<file path="src/rtl/serial_subtractor_4bit_pkg.sv">
// Shared definitions for the bit-serial subtractor: controller states and default width.
package serial_subtractor_4bit_pkg;

    localparam int DEFAULT_WIDTH = 4;

    typedef enum logic [1:0] {
        ST_IDLE  = 2'd0,
        ST_SHIFT = 2'd1,
        ST_DONE  = 2'd2
    } state_t;

endpackage

</file>
<file path="src/rtl/serial_subtractor_4bit_full_subtractor.sv">
// One-bit full subtractor used by the serial datapath.
module full_subtractor (
    input  logic a,
    input  logic b,
    input  logic bin,
    output logic d,
    output logic bout
);

    assign d    = a ^ b ^ bin;
    assign bout = (~a & b) | (~(a ^ b) & bin);

endmodule

</file>
<file path="src/rtl/serial_subtractor_4bit.sv">
// Bit-serial subtractor: computes a - b - bin one bit per clock, LSB first,
// and presents diff/bout with a one-cycle done pulse after WIDTH shift cycles.
module serial_subtractor_4bit
    import serial_subtractor_4bit_pkg::*;
#(
    parameter int WIDTH = DEFAULT_WIDTH
) (
    input  logic             clk,
    input  logic             rst,
    input  logic             start,
    input  logic [WIDTH-1:0] a,
    input  logic [WIDTH-1:0] b,
    input  logic             bin,
    output logic             busy,
    output logic             done,
    output logic [WIDTH-1:0] diff,
    output logic             bout
);

    localparam int CNT_W = $clog2(WIDTH + 1);

    state_t             r_state;
    logic [CNT_W-1:0]   r_cnt;
    logic [WIDTH-1:0]   r_a;
    logic [WIDTH-1:0]   r_b;
    logic               r_br;
    // Only the upper WIDTH-1 result bits need storing; the final bit goes straight to diff.
    logic [WIDTH-2:0]   r_res;
    logic               r_busy;
    logic               r_done;
    logic [WIDTH-1:0]   r_diff;
    logic               r_bout;

    logic               w_d;
    logic               w_br_next;
    logic [WIDTH-1:0]   w_res_next;
    logic               w_last;
    logic               w_accept;

    full_subtractor u_full_subtractor (
        .a    (r_a[0]),
        .b    (r_b[0]),
        .bin  (r_br),
        .d    (w_d),
        .bout (w_br_next)
    );

    assign w_res_next = {w_d, r_res};
    assign w_last     = (r_cnt == CNT_W'(WIDTH - 1));
    assign w_accept   = start && ((r_state == ST_IDLE) || (r_state == ST_DONE));

    assign busy = r_busy;
    assign done = r_done;
    assign diff = r_diff;
    assign bout = r_bout;

    // Controller, operand shifters and registered outputs.
    always_ff @(posedge clk) begin
        if (rst) begin
            r_state <= ST_IDLE;
            r_cnt   <= '0;
            r_a     <= '0;
            r_b     <= '0;
            r_br    <= 1'b0;
            r_res   <= '0;
            r_busy  <= 1'b0;
            r_done  <= 1'b0;
            r_diff  <= '0;
            r_bout  <= 1'b0;
        end else if (w_accept) begin
            r_state <= ST_SHIFT;
            r_cnt   <= '0;
            r_a     <= a;
            r_b     <= b;
            r_br    <= bin;
            r_busy  <= 1'b1;
            r_done  <= 1'b0;
        end else begin
            case (r_state)
                ST_IDLE: begin
                    r_busy <= 1'b0;
                    r_done <= 1'b0;
                end
                ST_SHIFT: begin
                    r_a   <= {1'b0, r_a[WIDTH-1:1]};
                    r_b   <= {1'b0, r_b[WIDTH-1:1]};
                    r_br  <= w_br_next;
                    r_res <= w_res_next[WIDTH-1:1];
                    r_cnt <= r_cnt + CNT_W'(1);
                    if (w_last) begin
                        r_diff  <= w_res_next;
                        r_bout  <= w_br_next;
                        r_busy  <= 1'b0;
                        r_done  <= 1'b1;
                        r_state <= ST_DONE;
                    end else begin
                        r_busy <= 1'b1;
                    end
                end
                ST_DONE: begin
                    r_done  <= 1'b0;
                    r_state <= ST_IDLE;
                end
                default: begin
                    r_busy  <= 1'b0;
                    r_done  <= 1'b0;
                    r_state <= ST_IDLE;
                end
            endcase
        end
    end

endmodule
</file>
<file path="config.mk">
export PLATFORM = asap7
export DESIGN_NAME = serial_subtractor_4bit
export DESIGN_NICKNAME = d
export VERILOG_FILES = /design/src/rtl/serial_subtractor_4bit_pkg.sv /design/src/rtl/serial_subtractor_4bit_full_subtractor.sv /design/src/rtl/serial_subtractor_4bit.sv
export SDC_FILE = /design/constraint.sdc
export NUM_CORES = 1
export LEC_CHECK = 0
export BUFFER_PORTS_ARGS = -buffer_cell BUFx2_ASAP7_75t_R
export CAP_MARGIN = 20
export CORE_MARGIN = 0.75
export CORE_UTILIZATION = 30
export CORNER = TC
export CTS_CLUSTER_DIAMETER = 25
export DETAILED_ROUTE_END_ITERATION = 10
export MAX_ROUTING_LAYER = M5
export PLACE_DENSITY = 0.55
export SYNTH_ARGS = -nofsm -noshare
export SYNTH_HDL_FRONTEND = slang
export SYNTH_HIERARCHICAL = 1
export SYNTH_MINIMUM_KEEP_SIZE = 0
export SYNTH_SLANG_ARGS = --single-unit
</file>
<file path="constraint.sdc">
# times in ps, capacitances in fF
create_clock -name clk -period 218 [get_ports clk]
set_clock_uncertainty 5 [all_clocks]
set_input_delay 32.7 -clock clk [delete_from_list [all_inputs] [get_ports clk]]
set_output_delay 32.7 -clock clk [all_outputs]
set_load 1 [all_outputs]
</file>
==> metrics, run 1 <==
status finished clean; sequential area share after synthesis 0.421; NetSw 0.0658 mW; post-place instance area 19.4 um2; number of remaining DRC errors 0; setup bufs post-CTS 0; worst setup margin roughly 3.3 ps; commonest non-fill, non-tap cell in the layout DFFHQNx1; Die Ht 8.94 um; nets 163; GRT overflow 0; IO Pins 19; R2R Setup Slk 3 ps; vias in the first global route 1138; CP Data Required Time 264 ps; Final ANT Viol Nets 0; Final Hold Fails 0; Clock Path Buffers 2; nature of the critical path endpoint flip-flop; Via Count 1213; Vias/cell 5.98; DPL Wire Length about 220 um; cts hold-fix bufs 0; setup TNS 0 ps; Achievable Freq 4660 MHz; Netlist cell types 24; initial core utilization 0.308; Placer Congestion 0.572; Worst Setup EP diff[3]; period utilization 0.985; Max-slew headroom 0.814; Pleak roughly 17 nW; Worst R2R Start r_a[0]; Crit. Startpoint r_a[0]; Row Count 27; largest net degree at the start of global routing 16; share of layout cells above drive strength 1 0.450; crit-path cells INVx2, INVx3, FAx1, OR5x1, OA211x2; final setup vio count 0; placed cells between 150 and 200; P_int between 0.15 and 0.2 mW; Clock Power Share 0.250; total power 0.252 mW; Critical Path Max Stage Delay 60 ps; Die ar. 79.9 um2; Reg power frac 0.562; first-pass GRT wire length 520 um; core footprint about 54 um2; Comb power frac 0.189; Cells after Synth between 100 and 150; endpoint of the worst register-to-register path diff[3]; commonest non-fill, non-tap cells in the layout DFFHQNx1 (24), INVx1 (21), BUFx2 (21), OA211x2 (14), AO21x1 (10); Netlist Area Pre-Place 16.6 um2; Seq cells post-synth 24; WP data arrival 261 ps; GRT Util Overall 0.0678; yosys warns 33; WHS Path Cells 3; synthesized area per cell roughly 0.13 um2; Skew-Pair Late Insertion Delay 49 ps; Max Transition Viols Final 0; Ant. Diodes 0; maximum vdd drop approximately 0.0031 V; Cell Count, Final, Fillers Out about 200; Crit Path Max Fanout 2; Critical-path top delay cell DFFHQNx1; final WL 310 um; type of origin of the critical path flip-flop; WL per Instance 1.53 um; crit path time final 215 ps; Clock Sinks 24; unrepaired setup endpoints after global routing true; sw frac 0.262; MaxCap Viol Count 0; Worst-path clk slew 41 ps; I/O Buffers 18; Layout area overhead 19.3%; TritonCTS clock tree built; syn_nets 142; kind of critical path flip-flop to flip-flop; number of clock buffers inserted by TritonCTS 3; CTS H-tree depth 1; die span in x slightly below 9 um; design area 19.8 um2; total iterations of the first detailed-routing run 3; reg2reg path depth 5; Power Density about 13000 mW/mm2; CTS Root Cell BUFx2; initial DRC count 18; Worst Tran Pin Value 59.7 ps; DP Worst Slack -2.45 ps; Tightest Hold Check Type input port to flip-flop
through the flow:
stage	utilization	hold slack, ps
final	0.367	6.96
after global routing	0.367	3.96
after CTS	0.367	5.89
after detailed placement	0.361	68.4
after global placement	0.361	68.5
after floorplan	-	51.1
metal layers:
layer,global-route usage,wire (um)
M2,0.120,138
M3,0.101,143
M4,0.0215,23
M5,0.0110,5
M6,-,0
M7,-,0
cells by family (layout without fill, tap and decap cells):
kind of cell / count (synthesis) / in the layout / synth area share
fa+ha+maj: 1 / 1 / 0.0123
compound gates: 41 / 41 / 0.277
buf+inv: 35 / 55 / 0.123
simple gates: 28 / 28 / 0.167
flops: 24 / 24 / 0.421
worst max-delay path, delay by kind of cell (launching register included):
| kind | cells | cell delay, ps |
|---|---|---|
| compound gates | 1 | 36 |
| simple gates | 1 | 43 |
| flops | 1 | 60 |
| fa+ha+maj | 1 | 51 |
| buf+inv | 2 | 22 |
layout make-up:
| cell class | instances | area [um2] |
|---|---|---|
| multi-input combinational | 70 | 7.57 |
| inverter | 27 | 1.33 |
| clock buffer | 4 | 0.335 |
| tap | 54 | 1.57 |
| fill | 251 | 34.1 |
| sequential | 24 | 7.00 |
| timing repair buffer | 24 | 2.01 |
sequential cells by signal, summed over array words and instances (netlist names):
signal   count
bout         1
done         1
busy         1
r_b          4
r_a          4
r_res        3
r_state      2
r_cnt        3
r_br         1
diff         4
how the worst min path moves through the flow:
| stage | from | endpoint | slack [ps] |
|---|---|---|---|
| floorplan | a[1] | r_a[1] | 51 |
| global placement | bin | r_br | 68 |
| detailed placement | bin | r_br | 68 |
| CTS | bin | r_br | 6 |
| global route | bin | r_br | 4 |
| finish | bin | r_br | 7 |
Yosys cell counts (all sizes together):
| cell | instances | area [um2] |
|---|---|---|
| AND3 | 4 | 0.350 |
| OA21 | 8 | 0.816 |
| NAND2 | 2 | 0.233 |
| AO32 | 7 | 0.816 |
| AND2 | 7 | 0.612 |
| OA31 | 1 | 0.219 |
| BUF | 8 | 0.744 |
| OR5 | 5 | 0.583 |
| AO21 | 10 | 0.875 |
| AND4 | 2 | 0.204 |
| AO31 | 1 | 0.233 |
| FA | 1 | 0.204 |
| OA211 | 14 | 1.63 |
| DFFHQN | 24 | 7.00 |
| OR3 | 5 | 0.437 |
| OR2 | 1 | 0.175 |
| NOR2 | 2 | 0.175 |
| INV | 27 | 1.30 |
power groups by stage:
stage	Sequential (mW)	Combinational (mW)	Clock, mW
finish	0.141	0.0474	0.0628
CTS	0.141	0.0476	0.0638
global placement	0.147	0.0469	0
detailed placement	0.147	0.0472	0
floorplan	0.147	0.0374	0
global route	0.142	0.0501	0.0675
timing repair:
action | CTS | global route
pin swaps | 2 | 0
endpoints found under the setup margin | 1 | 1
resized for setup | 1 | 1
Power figures use the tool's default switching activity.
==> run 2: changes to the inputs <==
Settings changed: CORE_UTILIZATION 30 to 50, CTS_CLUSTER_SIZE set to 14, PLACE_DENSITY 0.55 to 0.79, SYNTH_HIERARCHICAL 1 to unset, SYNTH_MINIMUM_KEEP_SIZE 0 to unset.
==> run 2 against run 1 <==
Register-to-register slack about the same. Cell count decreased by 6.9%. Clock-buffer cell count unchanged.
==> metrics, run 2 <==
Max Transition Viols Final 0 (unchanged); Layout area overhead 15.4%; maximum vdd drop 0.00791 V (+150%); Netlist Area Pre-Place 16.5 um2 (-0.70%); Final Hold Fails 0 (unchanged); period utilization 0.991 (+0.00574); commonest non-fill, non-tap cells in the layout INVx1 (23), DFFHQNx1 (23), BUFx2 (21), OA211x2 (14), AO21x1 (10); type of origin of the critical path flip-flop; sequential area share after synthesis 0.424 (+0.00298); initial core utilization 0.508 (+0.200); Hold EP r_b[0]; I/O Buffers 18 (unchanged); xor/xnor cell area share of the yosys netlist 0 (unchanged); ys flop type DFFHQNx1; cell taking the most area after synthesis DFFHQNx1; design area 19.0 um2 (-4.0%); Row Count 21 (-22%); Pleak 16.6 nW (-4.8%); Power Density 13100 mW/mm2 (+3.1%); final WL 287 um (-7.4%); Worst Tran Pin Value 52.5 ps (-7.15 ps); worst setup margin 2.06 ps (-1.25 ps); kind of critical path flip-flop to flip-flop; endpoint of the worst register-to-register path diff[3]; Die ar. 52.4 um2 (-34%); first-pass GRT wire length 487 um (-6.3%); synthesized area per cell 0.129 um2 (about the same); cts hold-fix bufs 0 (unchanged); DP Worst Slack 0.558 ps (+3.01 ps); post-synth top area share 0.424 (+0.00298); core footprint 32.5 um2 (-40%); Synth area leaders DFFHQNx1 (42%), OA211x2 (9.9%), INVx1 (6.6%); total iterations of the first detailed-routing run 3 (unchanged); Async S/R FF share, synth 0 (unchanged); share of layout cells above drive strength 1 0.429 (-0.0211); WHS Path Cells 3 (unchanged); yosys warns 1 (-97%); Skew-Pair Late Insertion Delay 49 ps (about the same); MaxCap Viol Count 0 (unchanged); R2R Setup Slk 2 ps (about the same); nature of the critical path endpoint flip-flop; unrepaired setup endpoints after global routing true; main combinational cell family by area after synthesis compound AO/OA/AOI/OAI gates; vias in the first global route 1149 (+0.97%); Final ANT Viol Nets 0 (unchanged); final setup vio count 0 (unchanged); TritonCTS clock tree built; Ant. Diodes 0 (unchanged); Achievable Freq 4630 MHz (-0.58%); Clock Path Buffers 2 (unchanged); setup TNS 0 ps (unchanged); reg2reg path depth 4 (-1); CTS Root Cell BUFx2; Max-slew headroom 0.836 (+0.0224); status finished clean; nets 161 (-1.2%); WL per Instance 1.52 um (-0.56%); Worst R2R Start r_b[0]; Crit Path Max Fanout 2 (unchanged); most frequent cell after synthesis INVx1; Simple-Gate Fraction of Synth Area 0.164 (-0.00236); Seq cells post-synth 24 (unchanged); DPL Wire Length 210 um (-5.8%); min-delay src b[0]; Tightest Hold Check Type input port to flip-flop; Clock Sinks 24 (unchanged); initial DRC count 25 (+7); Cells after Synth 128 (-0.78%); post-place instance area 18.6 um2 (-4.1%); Placer Congestion 0.519 (-9.4%); compound-cell area share of the yosys netlist 0.279 (+0.00196); die span in x 7.24 um (-19%); number of remaining DRC errors 0 (unchanged); syn_nets 141 (-0.70%); largest net degree at the start of global routing 17 (+1); Commonest cells post-synth INVx1 (25), DFFHQNx1 (24), OA211x2 (14); GRT overflow 0 (unchanged); crit path time final 216 ps (+1.25 ps); Die Ht 7.24 um (-19%); IO Pins 19 (unchanged); adder-cell share of the synthesized area 0.0124 (+0.0000869); WP data arrival 266 ps (+5 ps); CP Data Required Time 268 ps (+4 ps); Vias/cell 6.32 (+5.7%); GRT Util Overall 0.0967 (+0.0289); Via Count 1194 (-1.6%); CTS H-tree depth 1 (unchanged); Netlist cell types 21 (-13%); number of clock buffers inserted by TritonCTS 3 (unchanged); Worst-path clk slew 42 ps (about the same)
==> run 2: changes by cell type after synthesis, sizes merged <==
cell / change
INV: -1
==> run 2: per-layer routing <==
metal,share of wire,global-route usage,vias to the layer above,wire length (um)
M7,0,-,-,0
M6,0,-,0,0
M5,0.028,0.0269,0,8
M4,0.084,0.0188,10,24
M3,0.48,0.146,71,138
M2,0.41,0.171,629,117
M1,-,-,484,-
==> run 2: cell type report <==
cell class,instances,area (um2)
clock buffer,4,0.335
fill,186,13.4
inverter,26,1.20
multi-input combinational,70,7.51
sequential,24,7.01
tap,42,1.22
timing repair buffer,23,1.75
==> run 2: how the worst max path moves through the flow <==
stage / start / end / slack, ps / depth (start not counted)
6_report: r_b[0] / diff[3] / 2 / 4
5_1_grt: r_b[0] / diff[3] / -2 / 4
4_1_cts: r_b[0] / diff[3] / 0.2 / 4
3_5_place_dp: r_b[0] / diff[3] / 0.6 / 4
3_3_place_gp: r_b[0] / diff[3] / 3 / 4
2_1_floorplan: r_b[0] / diff[3] / 15 / 4
==> run 2: cell families (layout without fill, tap and decap cells) <==
group | count (synthesis) | after routing
simple gates | 28 | 28
flops | 24 | 24
buf+inv | 34 | 53
compound gates | 41 | 41
fa+ha+maj | 1 | 1
==> run 2: per-stage QoR <==
| step | util | hold slack (ps) | instances | power, mW |
|---|---|---|---|---|
| detailed placement | 0.575 | 69.0 | 185 | 0.192 |
| floorplan | - | 51.1 | 128 | 0.184 |
| finish | 0.586 | 7.78 | 189 | 0.249 |
| global route | 0.586 | 6.19 | 189 | 0.256 |
| global placement | 0.575 | 68.5 | 185 | 0.191 |
| CTS | 0.585 | 7.19 | 189 | 0.248 |
==> run 2: critical path, stage by stage, from the launching register on <==
cell      delay (ps)
DFFHQNx1          61
INVx2             16
FAx1              53
OR5x1             49
OA211x2           36
==> run 2: repair_timing <==
| action | in CTS | in global routing |
|---|---|---|
| resized for setup | 0 | 3 |
| setup buffers | 0 | 0 |
| setup endpoints to repair | 1 | 8 |
| hold endpoints to repair | 0 | 0 |
| pin swaps | 1 | 1 |
==> run 2: power breakdown <==
part | internal (mW) | switching (mW)
Clock | 0.0226 | 0.0396
Combinational | 0.0233 | 0.0209
Sequential | 0.139 | 0.00391
Total | 0.184 | 0.0645
==> run 3: changes to the inputs <==
Settings changed: SYNTH_HIERARCHICAL set to 1, SYNTH_MINIMUM_KEEP_SIZE set to 0.
==> run 3 against run 2 <==
The flow now finishes with violations (negative setup slack). Worst hold slack improved by 1.3 ps. Core utilization rose by 0.81 points. Global-route usage rose by 0.19 points. Design area rose by 1.4%. Sequential power barely moved. Maximum frequency fell by 2.1%. Critical endpoint unchanged. Largest cell class unchanged. Largest power group unchanged.
==> metrics, run 3 (synthesized netlist as in run 1, its figures left out) <==
Critical-path top delay cell DFFHQNx1; total iterations of the first detailed-routing run 2 (-1); Placer Congestion 0.513 (-1.1%); CTS Root Cell BUFx2; Via Count 1221 (+2.3%); Worst Tran Pin Value 53.0 ps (+0.467 ps); Final ANT Viol Nets 0 (unchanged); area of the multi-input gates 7.57 um2 (+0.78%); share of layout cells above drive strength 1 0.446 (+0.0174); Vias/cell 6.43 (+1.7%); WL per Instance 1.53 um (+0.51%); GRT Util Overall 0.0986 (+0.00189); DPL Wire Length 211 um (+0.24%); Tightest Hold Check Type input port to flip-flop; setup TNS -2.65 ps (-2.65 ps); Row Count 21 (unchanged); Layout area overhead 16.2%; kind of critical path flip-flop to flip-flop; vias in the first global route 1206 (+5.0%); Top Usage Layer GRT M3; WP data arrival 268 ps (+2 ps); Worst R2R Start r_a[0]; GRT overflow 0 (unchanged); Final Hold Fails 0 (unchanged); WHS Path Cells 3 (unchanged); endpoint of the worst register-to-register path diff[3]; TritonCTS clock tree built; maximum vdd drop 0.00664 V (-16%); largest net degree at the start of global routing 16 (-1); fillcell total 183 (-1.6%); Max-slew headroom 0.834 (-0.00146); min-delay src b[1]; number of clock buffers inserted by TritonCTS 3 (unchanged); type of origin of the critical path flip-flop; Power Density 12500 mW/mm2 (-4.8%); initial core utilization 0.512 (+0.00360); I/O Buffers 18 (unchanged); first-pass GRT wire length 490 um (+0.62%); M3 WL 151 um (+9.4%); initial DRC count 33 (+32%); final WL 290 um (+1.0%); number of remaining DRC errors 0 (unchanged); commonest non-fill, non-tap cells in the layout DFFHQNx1 (24), INVx1 (21), BUFx2 (21), OA211x2 (14), AO21x1 (10); Die ar. 52.8 um2 (+0.58%); Cell Count, Final, Fillers Out 190 (+0.53%); Ant. Diodes 0 (unchanged); Critical Path Max Stage Delay 60 ps (-2 ps); IO Pins 19 (unchanged); placed cells 187 (+1.1%); Sequential cell area 7.00 um2 (-0.21%); CTS H-tree depth 1 (unchanged); Pleak 17.0 nW (+2.7%); Worst-path clk slew 38 ps (-3 ps); crit-path cells INVx2, INVx3, FAx1, OR5x1, OA211x2; Max Transition Viols Final 0 (unchanged); GR Util M4 0.0180 (-0.000818); Clock Sinks 24 (unchanged); final setup vio count 1 (+1); status finished with violations; R2R Setup Slk -3 ps (-5 ps); commonest non-fill, non-tap cell in the layout DFFHQNx1; WL M2 111 um (-5.1%); reg2reg path depth 5 (+1); failing checks negative setup slack; DP Worst Slack -3.98 ps (-4.54 ps); M3 Use GR 0.160 (+0.0139); CP Data Required Time 265 ps (-3 ps); nature of the critical path endpoint flip-flop; die span in x 7.26 um (+0.29%); worst setup margin -2.65 ps (-4.71 ps); Die Ht 7.26 um (+0.29%); Clock Path Buffers 2 (unchanged); total power 0.240 mW (-3.4%); M2 global-route usage 0.158 (-0.0126); unrepaired setup endpoints after global routing true; Crit Path Max Fanout 2 (unchanged); worst hold slack 9.05 ps (+1.27 ps); core footprint 32.5 um2 (unchanged); crit path time final 221 ps (+4.71 ps); MaxCap Viol Count 0 (unchanged); setup bufs post-CTS 0 (unchanged); nets 163 (+1.2%); Hold EP r_b[1]; period utilization 1.01 (+0.0216); Achievable Freq 4530 MHz (-2.1%); Skew-Pair Late Insertion Delay 48 ps (about the same); WL M4 16 um (-33%)
run 3: cell types whose count changed in the layout (fill, tap and decap cells not counted):
cell      change
BUFx6f        +2
INVx1         -2
BUFx3         -1
BUFx4f        -1
DFFHQNx1      +1
DFFHQNx2      -1
INVx2         +1
INVx3         +1
INVx4         +1
NAND2x1       -1
NAND2x2       +1
run 3: worst max path at each step:
stage               to    from  slack [ps]
2_1_floorplan  diff[3]  r_a[0]           4
5_1_grt        diff[3]  r_a[0]          -8
4_1_cts        diff[3]  r_a[0]          -2
3_5_place_dp   diff[3]  r_a[0]          -4
6_report       diff[3]  r_a[0]          -3
3_3_place_gp   diff[3]  r_a[0]         0.9
run 3: per-stage QoR:
step,util,area [um2]
after global placement,0.587,19.0
after CTS,0.594,19.3
after global routing,0.594,19.3
final,0.594,19.3
after detailed placement,0.587,19.0
after floorplan,-,16.6
run 3: per-layer routing:
metal	up-vias	part of all wire
M1	487	-
M7	-	0
M6	0	0
M5	0	0.034
M2	659	0.38
M4	13	0.055
M3	62	0.52
run 3: final cells by class:
class	count	area share
multi-input combinational	70	0.392
sequential	24	0.363
timing repair buffer	24	0.101
inverter	27	0.0688
tap	42	0.0635
clock buffer	3	0.0113
run 3: report_power, final:
group	switching (mW)	internal [mW]	total, mW
registers	0.00314	0.138	0.142
clock network	0.0372	0.0145	0.0517
logic	0.0226	0.0246	0.0472
total	0.0630	0.177	0.240
run 3: repair_timing:
item	4_1_cts	5_1_grt
hold buffers	0	0
endpoints found under the setup margin	1	1
pin swaps	1	0
gates resized for setup	1	1
run 3: critical path, delay by kind of cell, from the launching register on:
kind	cells	cell delay (ps)
AOI/OAI and AO/OA	1	36
adders and majority gates	1	52
buffers and inverters	2	22
DFF	1	60
and+or+nand+nor	1	48
